### src/rtl/ray_pkg.sv
// ----------------------------------------------------------------------------
// ray_pkg
// Shared definitions for the ray-casting frame scheduler and its neighbours:
// scheduler FSM state encoding, default geometry, and the bit-field layout of
// the wall and mob ray words exchanged with the raycaster and the colour stage.
// ----------------------------------------------------------------------------
package ray_pkg;

    localparam int NUM_COLS_DEF = 640;
    localparam int COL_W_DEF    = 10;

    // Fields common to both ray words
    localparam int DIST_MSB = 31;
    localparam int DIST_LSB = 16;

    // Wall ray word
    localparam int TEX_X_MSB   = 7;
    localparam int TEX_X_LSB   = 4;
    localparam int TEX_SEL_MSB = 3;
    localparam int TEX_SEL_LSB = 0;

    // Mob ray word
    localparam int MOB_PRESENT_MSB = 15;
    localparam int MOB_PRESENT_LSB = 12;
    localparam int MOB_X_MSB       = 5;
    localparam int MOB_X_LSB       = 2;
    localparam int MOB_TYPE_MSB    = 1;
    localparam int MOB_TYPE_LSB    = 0;

    // Legacy-compatible numeric state codes, bound into the enum below.
    localparam logic [1:0] ST_IDLE_C  = 2'd0;
    localparam logic [1:0] ST_REQ_C   = 2'd1;
    localparam logic [1:0] ST_WRITE_C = 2'd2;
    localparam logic [1:0] ST_DONE_C  = 2'd3;

    typedef enum logic [1:0] {
        ST_IDLE  = ST_IDLE_C,
        ST_REQ   = ST_REQ_C,
        ST_WRITE = ST_WRITE_C,
        ST_DONE  = ST_DONE_C
    } sched_state_t;

    // Saturating 8-bit increment used by the overrun counter.
    function automatic logic [7:0] sat_inc8(input logic [7:0] v);
        return (v == 8'hFF) ? v : v + 8'd1;
    endfunction

endpackage

### src/rtl/ray_frame_scheduler.sv
// ----------------------------------------------------------------------------
// ray_frame_scheduler
// Issues one cast request per screen column each frame, captures the wall and
// mob ray words returned by the raycaster and writes them into the back bank
// of a ping-pong ray buffer. The displayed bank flips only when a complete
// frame has been written and a new frame starts, so scanout never reads a
// partially cast frame.
//
// Ports
//   Clk, Reset_n        system clock, asynchronous active-low reset
//   frame_start         one-cycle pulse at start of vertical blank
//   vga_x               current scanout column
//   cast_req/cast_col   cast request and column to the raycaster
//   cast_ack            raycaster result valid (ray words valid same cycle)
//   cast_wall_d/mob_d   returned ray words
//   wr_en/wr_addr       back-bank write strobe and {bank, column} address
//   wr_wall_d/wr_mob_d  captured ray words being written
//   rd_addr             {disp_bank, vga_x} read address (combinational)
//   disp_bank           bank currently scanned out
//   frame_done          one-cycle pulse on entry to DONE
//   overrun_cnt         saturating count of frames that missed their deadline
//
// state  | meaning
// -------+-----------------------------------------------------------------
// IDLE   | after reset; first frame_start starts casting without a swap
// REQ    | cast_req high for column col, waiting for cast_ack
// WRITE  | one-cycle write of the captured words to {~disp_bank, col}
// DONE   | whole frame written; next frame_start swaps banks and restarts
// ----------------------------------------------------------------------------
module ray_frame_scheduler
    import ray_pkg::*;
#(
    parameter int NUM_COLS = NUM_COLS_DEF,
    parameter int COL_W    = COL_W_DEF
) (
    input  logic               Clk,
    input  logic               Reset_n,
    input  logic               frame_start,
    input  logic [COL_W-1:0]   vga_x,
    output logic               cast_req,
    output logic [COL_W-1:0]   cast_col,
    input  logic               cast_ack,
    input  logic [31:0]        cast_wall_d,
    input  logic [31:0]        cast_mob_d,
    output logic               wr_en,
    output logic [COL_W:0]     wr_addr,
    output logic [31:0]        wr_wall_d,
    output logic [31:0]        wr_mob_d,
    output logic [COL_W:0]     rd_addr,
    output logic               disp_bank,
    output logic               frame_done,
    output logic [7:0]         overrun_cnt
);

    localparam logic [COL_W-1:0] LAST_COL = COL_W'(NUM_COLS - 1);

    sched_state_t     state_q, state_d;
    logic [COL_W-1:0] col_q, col_d;
    logic             bank_q, bank_d;
    logic [7:0]       ovr_q, ovr_d;
    logic [31:0]      wall_q, wall_d;
    logic [31:0]      mob_q, mob_d;
    logic             done_q, done_d;
    logic             last_col;

    assign last_col = (col_q == LAST_COL);

    always_comb begin
        state_d = state_q;
        col_d   = col_q;
        bank_d  = bank_q;
        ovr_d   = ovr_q;
        wall_d  = wall_q;
        mob_d   = mob_q;
        done_d  = 1'b0;

        case (state_q)
            ST_IDLE: begin
                // First frame after reset: nothing valid in either bank yet,
                // so start casting without swapping.
                if (frame_start) begin
                    col_d   = '0;
                    state_d = ST_REQ;
                end
            end

            ST_REQ: begin
                if (cast_ack) begin
                    wall_d  = cast_wall_d;
                    mob_d   = cast_mob_d;
                    state_d = ST_WRITE;
                end
                if (frame_start) begin
                    ovr_d = sat_inc8(ovr_q);
                end
            end

            ST_WRITE: begin
                if (last_col) begin
                    done_d = 1'b1;
                    // A frame_start landing on the final write is treated as
                    // if it had arrived in DONE: swap and restart at once.
                    if (frame_start) begin
                        bank_d  = ~bank_q;
                        col_d   = '0;
                        state_d = ST_REQ;
                    end else begin
                        state_d = ST_DONE;
                    end
                end else begin
                    col_d   = col_q + 1'b1;
                    state_d = ST_REQ;
                    if (frame_start) begin
                        ovr_d = sat_inc8(ovr_q);
                    end
                end
            end

            ST_DONE: begin
                if (frame_start) begin
                    bank_d  = ~bank_q;
                    col_d   = '0;
                    state_d = ST_REQ;
                end
            end

            default: begin
                state_d = ST_IDLE;
            end
        endcase
    end

    always_ff @(posedge Clk or negedge Reset_n) begin
        if (!Reset_n) begin
            state_q <= ST_IDLE;
            col_q   <= '0;
            bank_q  <= 1'b0;
            ovr_q   <= 8'd0;
            wall_q  <= 32'd0;
            mob_q   <= 32'd0;
            done_q  <= 1'b0;
        end else begin
            state_q <= state_d;
            col_q   <= col_d;
            bank_q  <= bank_d;
            ovr_q   <= ovr_d;
            wall_q  <= wall_d;
            mob_q   <= mob_d;
            done_q  <= done_d;
        end
    end

    // Strobes are pure decodes of registered state, so reset clears them
    // asynchronously and cast_req drops without waiting for cast_ack.
    assign cast_req    = (state_q == ST_REQ);
    assign cast_col    = col_q;
    assign wr_en       = (state_q == ST_WRITE);
    assign wr_addr     = {~bank_q, col_q};
    assign wr_wall_d   = wall_q;
    assign wr_mob_d    = mob_q;
    assign disp_bank   = bank_q;
    assign frame_done  = done_q;
    assign overrun_cnt = ovr_q;

    // Out-of-range scanout columns pass straight through; the consumer
    // ignores them.
    assign rd_addr     = {bank_q, vga_x};

endmodule

### config.mk
export PLATFORM = asap7
export DESIGN_NAME = ray_frame_scheduler
export DESIGN_NICKNAME = d
export VERILOG_FILES = /design/src/rtl/ray_pkg.sv /design/src/rtl/ray_frame_scheduler.sv
export SDC_FILE = /design/constraint.sdc
export NUM_CORES = 1
export LEC_CHECK = 0
export ABC_AREA = 1
export BUFFER_PORTS_ARGS = -buffer_cell BUFx2_ASAP7_75t_R
export CORE_ASPECT_RATIO = 0.7
export CORE_MARGIN = 1
export CORE_UTILIZATION = 36
export CORNER = TC
export CTS_BUF_LIST = BUFx16f_ASAP7_75t_R
export DETAILED_ROUTE_END_ITERATION = 7
export SLEW_MARGIN = 10
export SYNTH_ARGS = -nofsm -noshare
export SYNTH_HDL_FRONTEND = slang
export SYNTH_SLANG_ARGS = --single-unit
export TNS_END_PERCENT = 10
### constraint.sdc
# times in ps, capacitances in fF
create_clock -name Clk -period 250 [get_ports Clk]
set_input_delay 12.5 -clock Clk [delete_from_list [all_inputs] [get_ports Clk]]
set_output_delay 12.5 -clock Clk [all_outputs]
set_load 2 [all_outputs]
### asap7_excerpts/config.mk
# From asap7/config.mk (excerpt)
# The design's config.mk overrides what is set with ?=.
export DONT_USE_CELLS          = *x1p*_ASAP7* *xp*_ASAP7*
export DONT_USE_CELLS          += SDF* ICG*
export MIN_ROUTING_LAYER       ?= M2
export MIN_CLK_ROUTING_LAYER   ?= M4
export MAX_ROUTING_LAYER       ?= M7
### asap7_excerpts/tech.lef
# From asap7/lef/asap7_tech_1x_201209.lef (excerpt)
LAYER M2
  TYPE ROUTING ;
  DIRECTION HORIZONTAL ;
  WIDTH 0.018 ;
  PITCH 0.045 0.036 ;
END M2
LAYER M3
  TYPE ROUTING ;
  DIRECTION VERTICAL ;
  PITCH 0.036 ;
  WIDTH 0.018 ;
END M3
LAYER M4
  TYPE ROUTING ;
  DIRECTION HORIZONTAL ;
  PITCH 0.048 ;
  WIDTH 0.024 ;
END M4
LAYER M5
  TYPE ROUTING ;
  DIRECTION VERTICAL ;
  PITCH 0.048 ;
  WIDTH 0.024 ;
END M5
LAYER M6
  TYPE ROUTING ;
  DIRECTION HORIZONTAL ;
  PITCH 0.064 ;
  WIDTH 0.032 ;
END M6
LAYER M7
  TYPE ROUTING ;
  DIRECTION VERTICAL ;
  PITCH 0.064 ;
  WIDTH 0.032 ;
  TYPE ROUTING ;
  DIRECTION VERTICAL ;
END M7
# From asap7/lef/asap7sc7p5t_28_R_1x_220121a.lef (excerpt)
SITE asap7sc7p5t
  CLASS CORE ;
  SIZE 0.054 BY 0.270 ;
END asap7sc7p5t
### asap7_excerpts/setRC.tcl
# From asap7/setRC.tcl (excerpt)
# kohm/um and fF/um, for estimates until the routed wires are extracted.
set_layer_rc -layer M2 -resistance 4.62311E-02 -capacitance 1.84542E-01
set_layer_rc -layer M3 -resistance 3.63251E-02 -capacitance 1.53955E-01
set_layer_rc -layer M4 -resistance 2.03083E-02 -capacitance 1.89434E-01
set_layer_rc -layer M5 -resistance 1.93005E-02 -capacitance 1.71593E-01
set_layer_rc -layer M6 -resistance 1.18619E-02 -capacitance 1.76146E-01
set_layer_rc -layer M7 -resistance 1.25311E-02 -capacitance 1.47030E-01
set_wire_rc -signal -resistance 3.23151E-02 -capacitance 1.73323E-01
set_wire_rc -clock -resistance 5.13971E-02 -capacitance 1.44549E-01
### asap7_excerpts/cells.lib
/* Parts of the Liberty data used for synthesis and timing (excerpt, values as in the source).
   Cells: for some kinds of gate, the type with the most instances after synthesis of the first run.
   Some cells of the worst setup path after layout of the first run are included. Delay tables are
   given for some arcs of that path, cut to the rows and columns near its slews and loads. Units and
   nominal conditions, the same in each file, are given once. Everything else is left out. */
/* asap7/lib/NLDM/asap7sc7p5t_AO_RVT_TT_nldm_211120.lib.gz */
library (asap7sc7p5t_AO_RVT_TT_nldm_211120) {
  delay_model : table_lookup;
  capacitive_load_unit (1,ff);
  leakage_power_unit : "1pW";
  time_unit : "1ps";
  voltage_unit : "1V";
  nom_temperature : 25;
  nom_voltage : 0.7;
  operating_conditions (PVT_0P7V_25C) {
    process : 1;
    temperature : 25;
    voltage : 0.7;
  }
  lu_table_template (delay_template_7x7_x1) {
    variable_1 : input_net_transition;
    variable_2 : total_output_net_capacitance;
  }
  cell (AO21x1_ASAP7_75t_R) {
    area : 0.08748;
    leakage_power () {
      value : 121.333;
    }
    pin (Y) {
      direction : output;
      function : "(A1 * A2) + (B)";
    }
    pin (A1) {
      direction : input;
      capacitance : 0.556025;
      rise_capacitance : 0.556025;
      fall_capacitance : 0.547479;
    }
    pin (A2) {
      direction : input;
      capacitance : 0.57002;
      rise_capacitance : 0.57002;
      fall_capacitance : 0.56961;
    }
    pin (B) {
      direction : input;
      capacitance : 0.570737;
      rise_capacitance : 0.56451;
      fall_capacitance : 0.570737;
    }
  }
  cell (AOI21x1_ASAP7_75t_R) {
    area : 0.11664;
    pin (Y) {
      direction : output;
      function : "(!A1 * !B) + (!A2 * !B)";
      timing () {
        related_pin : "A2";
        timing_sense : negative_unate;
        timing_type : combinational;
        cell_fall (delay_template_7x7_x1) {
          index_1 ("10, 20, 40");
          index_2 ("5.76, 11.52");
          values ( \
            "23.5011, 39.8788", \
            "25.9404, 42.3269", \
            "30.7354, 47.1422" \
          );
        }
      }
    }
    pin (A1) {
      direction : input;
      capacitance : 1.11252;
      rise_capacitance : 1.09883;
      fall_capacitance : 1.11252;
    }
    pin (A2) {
      direction : input;
      capacitance : 0.963289;
      rise_capacitance : 0.963289;
      fall_capacitance : 0.962465;
    }
    pin (B) {
      direction : input;
      capacitance : 1.13437;
      rise_capacitance : 1.13437;
      fall_capacitance : 1.1324;
    }
  }
}
/* asap7/lib/NLDM/asap7sc7p5t_INVBUF_RVT_TT_nldm_220122.lib.gz */
library (asap7sc7p5t_INVBUF_RVT_TT_nldm_211120) {
  lu_table_template (delay_template_7x7_x1) {
    variable_1 : input_net_transition;
    variable_2 : total_output_net_capacitance;
  }
  cell (INVx1_ASAP7_75t_R) {
    area : 0.04374;
    leakage_power () {
      value : 51.1588;
    }
    pin (Y) {
      direction : output;
      function : "!A";
    }
    pin (A) {
      direction : input;
      capacitance : 0.619928;
      rise_capacitance : 0.619928;
      fall_capacitance : 0.619647;
    }
  }
  cell (INVx8_ASAP7_75t_R) {
    area : 0.1458;
    pin (Y) {
      direction : output;
      function : "!A";
      timing () {
        related_pin : "A";
        timing_sense : negative_unate;
        timing_type : combinational;
        cell_rise (delay_template_7x7_x1) {
          index_1 ("40, 80, 160");
          index_2 ("5.76, 11.52, 23.04");
          values ( \
            "15.2626, 20.4394, 28.3252", \
            "20.4107, 27.5609, 38.6323", \
            "27.4588, 37.3841, 52.7271" \
          );
        }
      }
    }
    pin (A) {
      direction : input;
      capacitance : 4.61057;
      rise_capacitance : 4.61057;
      fall_capacitance : 4.60787;
    }
  }
}
/* asap7/lib/NLDM/asap7sc7p5t_OA_RVT_TT_nldm_211120.lib.gz */
library (asap7sc7p5t_OA_RVT_TT_nldm_211120) {
  lu_table_template (delay_template_7x7_x1) {
    variable_1 : input_net_transition;
    variable_2 : total_output_net_capacitance;
  }
  cell (OAI21x1_ASAP7_75t_R) {
    area : 0.11664;
    pin (Y) {
      direction : output;
      function : "(!A1 * !A2) + (!B)";
      timing () {
        related_pin : "A2";
        timing_sense : negative_unate;
        timing_type : combinational;
        cell_rise (delay_template_7x7_x1) {
          index_1 ("20, 40, 80");
          index_2 ("0.72, 1.44");
          values ( \
            "14.1583, 17.2087", \
            "17.7709, 21.4119", \
            "22.9054, 27.3503" \
          );
        }
      }
    }
    pin (A1) {
      direction : input;
      capacitance : 1.1124;
      rise_capacitance : 1.1124;
      fall_capacitance : 1.09705;
    }
    pin (A2) {
      direction : input;
      capacitance : 0.952497;
      rise_capacitance : 0.952497;
      fall_capacitance : 0.952422;
    }
    pin (B) {
      direction : input;
      capacitance : 1.25069;
      rise_capacitance : 1.24855;
      fall_capacitance : 1.25069;
    }
  }
}
/* asap7/lib/NLDM/asap7sc7p5t_SEQ_RVT_TT_nldm_220123.lib */
library (asap7sc7p5t_SEQ_RVT_TT_nldm_220123) {
  lu_table_template (delay_template_7x7) {
    variable_1 : input_net_transition;
    variable_2 : total_output_net_capacitance;
  }
  cell (DFFASRHQNx1_ASAP7_75t_R) {
    area : 0.37908;
    leakage_power () {
      value : 288.555;
    }
    pin (QN) {
      direction : output;
      function : "IQN";
      timing () {
        related_pin : "CLK";
        timing_sense : non_unate;
        timing_type : rising_edge;
        cell_fall (delay_template_7x7) {
          index_1 ("5, 10, 20");
          index_2 ("2.88, 5.76");
          values ( \
            "67.2161, 80.6453", \
            "68.9454, 82.3745", \
            "72.3062, 85.7377" \
          );
        }
      }
    }
    pin (CLK) {
      direction : input;
      capacitance : 0.462899;
      rise_capacitance : 0.462899;
      fall_capacitance : 0.461096;
    }
    pin (D) {
      direction : input;
      capacitance : 0.561679;
      rise_capacitance : 0.561679;
      fall_capacitance : 0.558755;
    }
    pin (RESETN) {
      direction : input;
      capacitance : 0.73979;
      rise_capacitance : 0.73979;
      fall_capacitance : 0.737324;
    }
    pin (SETN) {
      direction : input;
      capacitance : 1.07945;
      rise_capacitance : 1.07724;
      fall_capacitance : 1.07945;
    }
    ff (IQN,IQNN) {
      clear : "!SETN";
      clocked_on : "CLK";
      next_state : "!D";
      preset : "!RESETN";
    }
  }
}
/* asap7/lib/NLDM/asap7sc7p5t_SIMPLE_RVT_TT_nldm_211120.lib.gz */
library (asap7sc7p5t_SIMPLE_RVT_TT_nldm_211120) {
  lu_table_template (delay_template_7x7_x1) {
    variable_1 : input_net_transition;
    variable_2 : total_output_net_capacitance;
  }
  cell (AND3x1_ASAP7_75t_R) {
    area : 0.08748;
    leakage_power () {
      value : 100.76;
    }
    pin (Y) {
      direction : output;
      function : "(A * B * C)";
    }
    pin (A) {
      direction : input;
      capacitance : 0.589755;
      rise_capacitance : 0.589102;
      fall_capacitance : 0.589755;
    }
    pin (B) {
      direction : input;
      capacitance : 0.553015;
      rise_capacitance : 0.553015;
      fall_capacitance : 0.541101;
    }
    pin (C) {
      direction : input;
      capacitance : 0.55229;
      rise_capacitance : 0.55229;
      fall_capacitance : 0.539277;
    }
  }
  cell (NAND2x2_ASAP7_75t_R) {
    area : 0.1458;
    pin (Y) {
      direction : output;
      function : "(!A) + (!B)";
      timing () {
        related_pin : "B";
        timing_sense : negative_unate;
        timing_type : combinational;
        cell_fall (delay_template_7x7_x1) {
          index_1 ("10, 20, 40");
          index_2 ("1.44, 2.88");
          values ( \
            "8.28015, 10.4692", \
            "10.3667, 13.2746", \
            "13.0418, 17.0663" \
          );
        }
      }
    }
    pin (A) {
      direction : input;
      capacitance : 1.92205;
      rise_capacitance : 1.92205;
      fall_capacitance : 1.84754;
    }
    pin (B) {
      direction : input;
      capacitance : 2.03952;
      rise_capacitance : 2.03814;
      fall_capacitance : 2.03952;
    }
  }
  cell (NAND3x2_ASAP7_75t_R) {
    area : 0.2916;
    pin (Y) {
      direction : output;
      function : "(!A) + (!B) + (!C)";
      timing () {
        related_pin : "A";
        timing_sense : negative_unate;
        timing_type : combinational;
        cell_fall (delay_template_7x7_x1) {
          index_1 ("20, 40");
          index_2 ("2.88, 5.76");
          values ( \
            "13.6165, 18.1345", \
            "17.1757, 23.1942" \
          );
        }
      }
    }
    pin (A) {
      direction : input;
      capacitance : 2.64384;
      rise_capacitance : 2.63564;
      fall_capacitance : 2.64384;
    }
    pin (B) {
      direction : input;
      capacitance : 2.58437;
      rise_capacitance : 2.58437;
      fall_capacitance : 2.48256;
    }
    pin (C) {
      direction : input;
      capacitance : 2.38467;
      rise_capacitance : 2.38467;
      fall_capacitance : 2.26772;
    }
  }
  cell (NOR2x2_ASAP7_75t_R) {
    area : 0.1458;
    pin (Y) {
      direction : output;
      function : "(!A * !B)";
      timing () {
        related_pin : "A";
        timing_sense : negative_unate;
        timing_type : combinational;
        cell_rise (delay_template_7x7_x1) {
          index_1 ("10, 20, 40");
          index_2 ("2.88, 5.76");
          values ( \
            "13.8412, 19.5567", \
            "16.5588, 22.3175", \
            "20.3832, 27.1956" \
          );
        }
      }
    }
    pin (A) {
      direction : input;
      capacitance : 1.93079;
      rise_capacitance : 1.86264;
      fall_capacitance : 1.93079;
    }
    pin (B) {
      direction : input;
      capacitance : 2.05083;
      rise_capacitance : 2.05083;
      fall_capacitance : 2.04352;
    }
  }
}
# ---- After elaboration in Yosys (flattened, before gate mapping)
# Index checks and enable logic that the tools add are counted.
dict set report totals {
  register_bits 86
  inputBits 78
  rom_bits 0
  mem_count 0
  elab_cells 45
  latch_bits 0
  ram_bits 0
  out_inout_bits 108
}
dict set report classes {
  n_mux 17
  div 0
  n_bitwise 1
  add_sub_neg 2
  n_lt_le_gt_ge 0
  n_reduce_logical 9
  shifts 0
  eq_ne 9
  multipliers 0
}
# cell count
set ops {}
lappend ops {{$mux 8} 3}
lappend ops {{$mux 10} 2}
lappend ops {{$pmux 10 s2} 1}
lappend ops {{$pmux 8 s2} 1}
lappend ops {{$add 10x1->10 const B} 1}
lappend ops {{$eq 10x10->1 const B} 1}
lappend ops {{$add 8x1->8 const B} 1}
lappend ops {{$eq 8x8->1 const B} 1}
lappend ops {{$mux 2} 4}
lappend ops {{$reduce_and 2->1} 4}
lappend ops {{$ne 2x1->1 const B} 3}
lappend ops {{$pmux 2 s3} 1}
lappend ops {{$reduce_bool 2->1} 3}
lappend ops {{$eq 2x2->1 const B} 2}
lappend ops {{$mux 1} 4}
lappend ops {{$eq 2x1->1 const B} 1}
lappend ops {{$logic_not 2->1} 1}
lappend ops {{$ne 2x2->1 const B} 1}
lappend ops {{$pmux 1 s2} 1}
lappend ops {{$reduce_or 2->1} 1}
lappend ops {{$not 1->1} 1}

# ---- Depth between registers and ports, before layout
# Gate-level depths: netlist of the first run.
dict set report depth {
  depth_word 5
  ltp_mapped 9
  mapped_depth_nobuf 8
}

# ---- Worst setup path before layout of the first run
# Ideal clock, no wire load.
dict set report synth_timing {
  path_type {reg2reg}
  from {register col_q[1], in the netlist cast_col[1]}
  to {register ovr_q[0], in the netlist overrun_cnt[0]}
  period_less_slack_ps 257.2
  setup_time_ps 23.2
  path_stages_with_launch 8
  path_slack_ps -7.2
  arrival_time_ps 234.0
  t_required_ps 226.8
  n_path_buf 0
  path_cell_list {DFFASRHQNx1 NOR2x2 AND2x4 NAND2x1 NOR2x1 OAI21x1 NAND3x1 NAND2x1}
}
dict set report synth_via {
  elab_chain_len 3
}
# element line_no
set synth_lines {}
lappend synth_lines {{start: declaration} ray_frame_scheduler.sv:58} ;# logic [COL_W-1:0] col_q, col_d;
lappend synth_lines {{start signal: assignment} ray_frame_scheduler.sv:144} ;# col_q <= col_d;
lappend synth_lines {{$eq 10x10->1} ray_frame_scheduler.sv:66} ;# assign last_col = (col_q == LAST_COL);
lappend synth_lines {{$ne 2x2->1 (no line)} --}
lappend synth_lines {{$reduce_and 2->1 (no line)} --}
lappend synth_lines {{end signal: assignment} ray_frame_scheduler.sv:146} ;# ovr_q <= ovr_d;
lappend synth_lines {{end: declaration} ray_frame_scheduler.sv:60} ;# logic [7:0] ovr_q, ovr_d;
# Every way passes these cells.
# A chain may end at the register's enable or synchronous reset.

# ---- Worst setup path after layout of the first run
dict set report layout_timing {
  from {register col_q[6], in the netlist cast_col[6]}
  to {register col_q[5], in the netlist cast_col[5]}
}
dict set report layout_via {
  elab_chain_len 3
}
# element line_no
set layout_lines {}
lappend layout_lines {{$eq 10x10->1} ray_frame_scheduler.sv:66}
lappend layout_lines {{$mux 10} ray_frame_scheduler.sv:99} ;# if (last_col) begin
lappend layout_lines {{$pmux 10 s2} ray_frame_scheduler.sv:77} ;# case (state_q)
# Every way passes these cells.

# ---- Use of the excerpt's cells after synthesis of the first run
# cell_type count total_area_um2
set synth_cells_by_type {}
lappend synth_cells_by_type {INVx1 87 3.805}
lappend synth_cells_by_type {DFFASRHQNx1 86 32.601}
lappend synth_cells_by_type {AND3x1 68 5.949}
lappend synth_cells_by_type {AO21x1 68 5.949}
lappend synth_cells_by_type {OAI21x1 16 1.866}
lappend synth_cells_by_type {NOR2x2 6 0.875}
lappend synth_cells_by_type {AOI21x1 6 0.700}
lappend synth_cells_by_type {INVx8 2 0.292}
lappend synth_cells_by_type {NAND2x2 2 0.292}
lappend synth_cells_by_type {NAND3x2 1 0.292}
lappend synth_cells_by_type {{other types (19)} 119 11.577}
lappend synth_cells_by_type {{all cells} 461 64.196}

# ---- Worst setup path after layout of the first run, arc by arc
# With extracted wires. A load is pins plus wire; the timer also models wire resistance, so a delay can differ from the table's value at that load.
dict set report layout_launch {
  path_type {reg2reg}
  launch_clock_arrival_ps 46.9
}
# cell_type arc edges input_wire_delay_ps input_transition_ps fanout load_cap_fF cell_delay_ps out_arrival_ps
set layout_arcs {}
lappend layout_arcs {DFFASRHQNx1 {CLK -> QN} {rise -> fall} 0.0 11.5 2 5.30 80.5 127.5}
lappend layout_arcs {INVx8 {A -> Y} {fall -> rise} 0.4 55.6 4 4.43 15.8 143.6}
lappend layout_arcs {NAND2x2 {B -> Y} {rise -> fall} 0.4 17.8 1 1.97 10.9 154.9}
lappend layout_arcs {NOR2x2 {A -> Y} {fall -> rise} 0.1 14.0 2 4.77 18.6 173.7}
lappend layout_arcs {NAND3x2 {A -> Y} {rise -> fall} 0.1 26.5 3 3.98 16.6 190.4}
lappend layout_arcs {NAND2x2 {B -> Y} {fall -> rise} 0.3 21.7 4 4.23 20.1 210.8}
lappend layout_arcs {AOI21x1 {A2 -> Y} {rise -> fall} 0.2 31.0 7 8.95 37.1 248.1}
lappend layout_arcs {OAI21x1 {A2 -> Y} {fall -> rise} 1.2 72.6 1 0.74 22.1 271.4}
dict set report layout_capture {
  arrival_time_ps 271.5
  t_required_ps 277.1
  path_slack_ps 5.6
}

==> results of run 1 <==
-- sequential cells by signal, indices dropped and copies added (netlist names) --
| name | flops |
|---|---|
| cast_col | 10 |
| disp_bank | 1 |
| frame_done | 1 |
| overrun_cnt | 8 |
| state_q | 2 |
| wr_mob_d | 32 |
| wr_wall_d | 32 |
-- cell usage in the layout, fill, tap and decap left out, types with 7 or more instances in the layout --
| cell type | count |
|---|---|
| NAND3x1 | 8 |
| TIEHIx1 | 86 |
| BUFx3 | 19 |
| NAND2x1 | 14 |
| INVx1 | 86 |
| DFFASRHQNx1 | 86 |
| AO21x1 | 68 |
| OAI21x1 | 16 |
| XOR2x2 | 9 |
| OR3x1 | 7 |
| AND3x1 | 68 |
| NOR2x1 | 18 |
| BUFx2 | 230 |
| BUFx16f | 9 |
-- per-layer routing --
metal  GRT usage (%)  up-vias  share of wire (%)
M4              3.32      126                 10
M1                 -     1956                  -
M2              17.7     2711                 38
M3              13.9      338                 46
M5              3.02        2                5.8
M6            0.0261        0                  0
M7                 0        -                  0
-- per-stage QoR --
step | power [mW] | utilization (%) | hold WS [ps] | instances | cell area [µm²]
floorplan | 1.37 | - | -8.66 | 546 | 68.0
CTS | 2.16 | 50.9 | 0.243 | 853 | 89.7
detailed placement | 1.68 | 46.0 | 25.0 | 772 | 81.1
global placement | 1.67 | 46.0 | 25.0 | 772 | 81.1
finish | 2.15 | 51.0 | 3.27 | 855 | 90.0
global route | 2.24 | 51.0 | 1.21 | 855 | 90.0
-- logic make-up (layout without fill, tap and decap cells) --
kind of cell | count (synthesis) | count (layout) | share of synthesized area [%]
AND/OR/NAND/NOR | 132 | 132 | 20.2
AO/OA/AOI/OAI | 93 | 93 | 13.9
flip-flops | 86 | 86 | 50.8
other | 1 | 86 | 0.0681
buffers and inverters | 140 | 367 | 12.8
XOR/XNOR | 9 | 9 | 2.25
-- worst max-delay path, cell delays in order (launching register included) --
cell and delay, ps:
DFFASRHQNx1 81, INVx8 16, NAND2x2 11, NOR2x2 19
NAND3x2 17, NAND2x2 20, AOI21x1 37, OAI21x1 22
-- layout make-up --
cell class / instances / area share (%)
Sequential cell: 86 / 36.2
Timing Repair Buffer: 256 / 21.7
Clock inverter: 7 / 1.00
Tap cell: 82 / 2.66
Inverter: 95 / 5.02
Multi-Input combinational cell: 234 / 26.0
Tie cell: 86 / 4.18
Clock buffer: 9 / 3.21
-- how the worst max path moves through the flow --
| stage | from | to |
|---|---|---|
| 2_1_floorplan | cast_col[4]$_DFFE_PN0P_ | overrun_cnt[0]$_DFFE_PN0P_ |
| 6_report | cast_col[6]$_DFFE_PN0P_ | cast_col[5]$_DFFE_PN0P_ |
| 3_5_place_dp | cast_col[6]$_DFFE_PN0P_ | overrun_cnt[2]$_DFFE_PN0P_ |
| 5_1_grt | cast_col[6]$_DFFE_PN0P_ | cast_col[4]$_DFFE_PN0P_ |
| 3_3_place_gp | cast_col[6]$_DFFE_PN0P_ | overrun_cnt[4]$_DFFE_PN0P_ |
| 4_1_cts | cast_col[6]$_DFFE_PN0P_ | overrun_cnt[5]$_DFFE_PN0P_ |
-- power by group --
group / leakage (nW) / total (mW) / switching (mW) / internal, mW
Clock: 5.46 / 0.450 / 0.187 / 0.264
Sequential: 14.2 / 0.684 / 0.0672 / 0.617
Combinational: 46.8 / 1.02 / 0.564 / 0.456
-- what timing repair did --
| action | CTS | global route |
|---|---|---|
| pin swaps | 0 | 1 |
| gates cloned | 0 | 0 |
| hold buffers | 64 | 1 |
| endpoints found under the setup margin | 2 | 15 |
| setup buffers | 1 | 1 |
| endpoints found under the hold margin | 67 | 1 |
| resized for setup | 1 | 2 |
==> results.txt, run 1 <==
Fillers - 904
PD cells - 23900 nW/µm²
Final nets - 846
H-tree depth - 3
Final Max Slew Viols - 0
Mapped Area - 64.2 µm²
WHS Path Cells - 3
DR DRC count - 0
Post-Synthesis Cells - 461
Netlist cell types - 29
Max Clk Rate - 4090 MHz
Most common cell in the synthesized netlist - INVx1
Area occupied by registers - 32.6 µm²
Overall routing resource usage - 7.66%
# rows - 41
CTS Buffer Depth - 2
Mean Syn Cell Area - 0.139 µm²
Grt ovf - 0
Core Footprint - 176 µm²
Worst Path Arrival - 271 ps
Detailed Place HPWL - 1.07 mm
R2R cell count - 7
Layout area overhead - 40.2%
Share of cells above drive strength 1 - 39.5%
Critical path startpoint category - flop
Die width - 18.0 µm
Synth area leader - DFFASRHQNx1
Die height - 13.2 µm
Primary FF master, synth - DFFASRHQNx1
Place WS - -0.185 ps
Min cycle time layout - 244 ps
Worst-path fanout max - 7
Worst hold endpoint - overrun_cnt[7]$_DFFE_PN0P_
Clock skew - 4.45 ps
M2 Wirelength - 565 µm
Reg-to-reg slack, setup - 6 ps
Worst R2R End - cast_col[5]$_DFFE_PN0P_
Vias in the first global route - 4943
Number of clock buffers inserted by TritonCTS - 9
M4 WL - 152 µm
Synth cell count leaders - INVx1, DFFASRHQNx1, AND3x1, AO21x1, BUFx2
Worst slew margin - 50.0%
RSZ-0062 raised after global routing - yes
Ant diodes - 0
Starting DRT DRC Count - 99
CTS root buf - BUFx16f
Setup CP Type - reg2reg
Via/cell ratio - 6.00
Wire length on M3 - 675 µm
Yosys reg bits - 86
Post-route setup TNS - 0 ps
Worst-margin pin slew - 160 ps
Die ar. - 237 µm²
Status - finished, final reports clean
Drt first pass iters - 4
# setup viols final - 0
Average wire per standard cell - 1.73 µm
Hold Path Class - in2reg
CTS tree - built
Register area share after synthesis - 50.8%
Reg-to-Reg Start - cast_col[6]$_DFFE_PN0P_
CP Data Required Time - 277 ps
Clock Latency Late Sink - 49 ps
Routed WL - 1.48 mm
Port bufs - 165
Initial core utilization - 36.4%
Synth area leaders - DFFASRHQNx1, AND3x1, AO21x1
Clock Sinks - 86
Largest net degree at the start of global routing - 87
GPL Wtd Cong - 0.546
Top cell type's share of synthesized area - 50.8%
Critical Path End Type - flop
Footprint of the multi-input gates - 23.4 µm²
Lkg Pwr - 66.4 nW
Worst hold start - frame_start
DR vias - 5133
Worst Slack Setup Final - 5.59 ps
Peak supply drop - 9420 µV
Hold Vio Cnt, Final - 0
First-pass GRT wire length - 2.39 mm
Clk slew on worst S/H paths - 12 ps
Final period util - 97.8%
I/O Pins - 186
Ys Warns - 1
Async set-reset flop share out of synthesis - 100%
Post-route ant nets - 0
# Max-Cap Violations - 0
No activity file was read; power rests on OpenSTA's default activity.
==> run 2, diff against run 1 <==
--- a/config.mk
+++ b/config.mk
@@ -7,7 +7,7 @@
 export LEC_CHECK = 0
 export ABC_AREA = 1
 export BUFFER_PORTS_ARGS = -buffer_cell BUFx2_ASAP7_75t_R
-export CORE_ASPECT_RATIO = 0.7
+export CORE_ASPECT_RATIO = 1.5
 export CORE_MARGIN = 1
 export CORE_UTILIZATION = 36
 export CORNER = TC
==> run 2 against run 1 <==
Compared with the run above: sequential share of layout area fell by 0.059 points; critical endpoint unchanged; global-route usage increased by 0.082 points; wire length grew 2.6%; largest power group unchanged; worst setup slack got worse by 2.9 ps; first-iteration DRC count increased by 23%; critical path depth unchanged; utilization grew 0.23 points; clock power fell by 3%; clock skew down 0.53 ps.
==> results.txt, run 2 (synthesis results as in run 1) <==
Final nets - 836
H-tree depth - 3
Most frequent cells in the layout - BUFx2, INVx1, DFFASRHQNx1, TIEHIx1
Worst-margin pin slew - 154 ps
DR DRC count - 0
Grt ovf - 0
I/O Pins - 186
Clk slew on worst S/H paths - 12 ps
Post-route ant nets - 0
Worst slew margin - 51.9%
Critical path startpoint category - flop
Die ar. - 237 µm²
Final std cells w/o fill - 883
Die height - 18.4 µm
Port bufs - 165
Lkg Pwr - 65.4 nW
Layout area overhead - 40.4%
Drt first pass iters - 3
WHS Path Cells - 3
GPL Wtd Cong - 0.539
Number of clock buffers inserted by TritonCTS - 9
Setup CP Type - reg2reg
Min cycle time layout - 247 ps
Ant diodes - 0
Overall routing resource usage - 7.74%
Vias in the first global route - 4947
# rows - 60
Fillers - 914
Worst hold endpoint - wr_wall_d[1]$_DFFE_PN0P_
# setup viols final - 0
DR vias - 5080
PD cells - 23700 nW/µm²
Footprint of the multi-input gates - 23.4 µm²
Clock Latency Late Sink - 48 ps
Most common cell after layout, fill and taps aside - BUFx2
Worst Path Arrival - 273 ps
Reg-to-reg slack, setup - 3 ps
Clock skew - 3.92 ps
Reg-to-Reg Start - cast_col[6]$_DFFE_PN0P_
Via/cell ratio - 5.75
RSZ-0062 raised after global routing - yes
Area occupied by registers - 32.6 µm²
Final Max Slew Viols - 0
Final period util - 98.9%
Clock Sinks - 86
CTS Buffer Depth - 2
Worst hold start - cast_wall_d[1]
Detailed Place HPWL - 1.13 mm
Average wire per standard cell - 1.72 µm
Core Footprint - 176 µm²
Critical Path End Type - flop
Total chip power - 2.14 mW
Hold Vio Cnt, Final - 0
Routed WL - 1.52 mm
CTS tree - built
R2R cell count - 7
Worst-path fanout max - 7
CP Data Required Time - 275 ps
Die width - 12.9 µm
Share of cells above drive strength 1 - 38.5%
Dpl cells - 811
Status - finished, final reports clean
Initial core utilization - 36.5%
First-pass GRT wire length - 2.39 mm
# Max-Cap Violations - 0
Hold Path Class - in2reg
Starting DRT DRC Count - 122
Largest net degree at the start of global routing - 87
Worst R2R End - cast_col[5]$_DFFE_PN0P_
Peak supply drop - 8090 µV
CTS root buf - BUFx16f
Max Clk Rate - 4040 MHz
## run 2: cell types whose count changed in the layout (fill, tap and decap cells not counted), sizes merged
cell / before / now
BUF: 265 / 255
## run 2: repair_timing
item                                    CTS  global route
endpoints found under the setup margin    2            15
endpoints found under the hold margin    57             3
cloned                                    0             0
hold buffers                             52             3
setup buffers                             0             1
resized for setup                         2             0
pin swaps                                 0             3
## run 2: worst max-delay path by stage
stage / startpoint / endpoint / cells after the start
after floorplan: cast_col[4]$_DFFE_PN0P_ / overrun_cnt[0]$_DFFE_PN0P_ / 8
after global placement: cast_col[6]$_DFFE_PN0P_ / cast_col[2]$_DFFE_PN0P_ / 7
after detailed placement: cast_col[6]$_DFFE_PN0P_ / overrun_cnt[2]$_DFFE_PN0P_ / 7
after CTS: cast_col[6]$_DFFE_PN0P_ / overrun_cnt[5]$_DFFE_PN0P_ / 7
after global routing: state_q[1]$_DFFE_PN0P_ / cast_req / 4
final: cast_col[6]$_DFFE_PN0P_ / cast_col[5]$_DFFE_PN0P_ / 7
## run 2: routing by layer
| metal | vias up | part of all wire [%] | global-route usage, % | wire length [µm] |
|---|---|---|---|---|
| M1 | 1936 | - | - | - |
| M2 | 2729 | 34 | 15.6 | 521 |
| M4 | 101 | 9.4 | 2.73 | 143 |
| M6 | 0 | 0 | 0.0536 | 0 |
| M7 | - | 0 | 0 | 0 |
| M3 | 310 | 51 | 16.9 | 781 |
| M5 | 4 | 4.7 | 2.49 | 72 |
## run 2: metrics by stage
stage | cell area, µm² | setup slack (ps) | setup TNS, ps | utilization, % | hold WS (ps)
2_1_floorplan | 68.0 | -3.00 | -36.8 | - | -8.66
3_3_place_gp | 82.2 | 3.60 | 0 | 46.7 | 25.0
3_5_place_dp | 82.2 | -2.15 | -4.06 | 46.7 | 25.0
4_1_cts | 89.8 | -0.248 | -0.248 | 51.1 | 0.00960
5_1_grt | 90.1 | -5.51 | -25.8 | 51.3 | 0.177
6_report | 90.1 | 2.71 | 0 | 51.3 | 1.29
## run 2: power breakdown
part / switching, mW / total [mW] / internal (mW) / leakage [nW]
clock network: 0.177 / 0.437 / 0.260 / 5.28
registers: 0.0649 / 0.682 / 0.617 / 14.2
logic: 0.572 / 1.02 / 0.450 / 45.9
total: 0.814 / 2.14 / 1.33 / 65.4
## run 2: worst max-delay path, stage by stage (launching register included)
cell and delay, ps:
DFFASRHQNx1 81, INVx8 16, NAND2x2 11, NOR2x2 18, NAND3x2 17, NAND2x2 20, AOI21x1 38, OAI21x1 22
## run 2: layout make-up
class                      count  area share, %
timing repair buffer         246           20.8
inverter                      95           5.00
tap                          120           3.88
clock inverter                 7          0.890
multi-input combinational    234           25.9
sequential                    86           36.2
tie                           86           4.17
clock buffer                   9           3.20
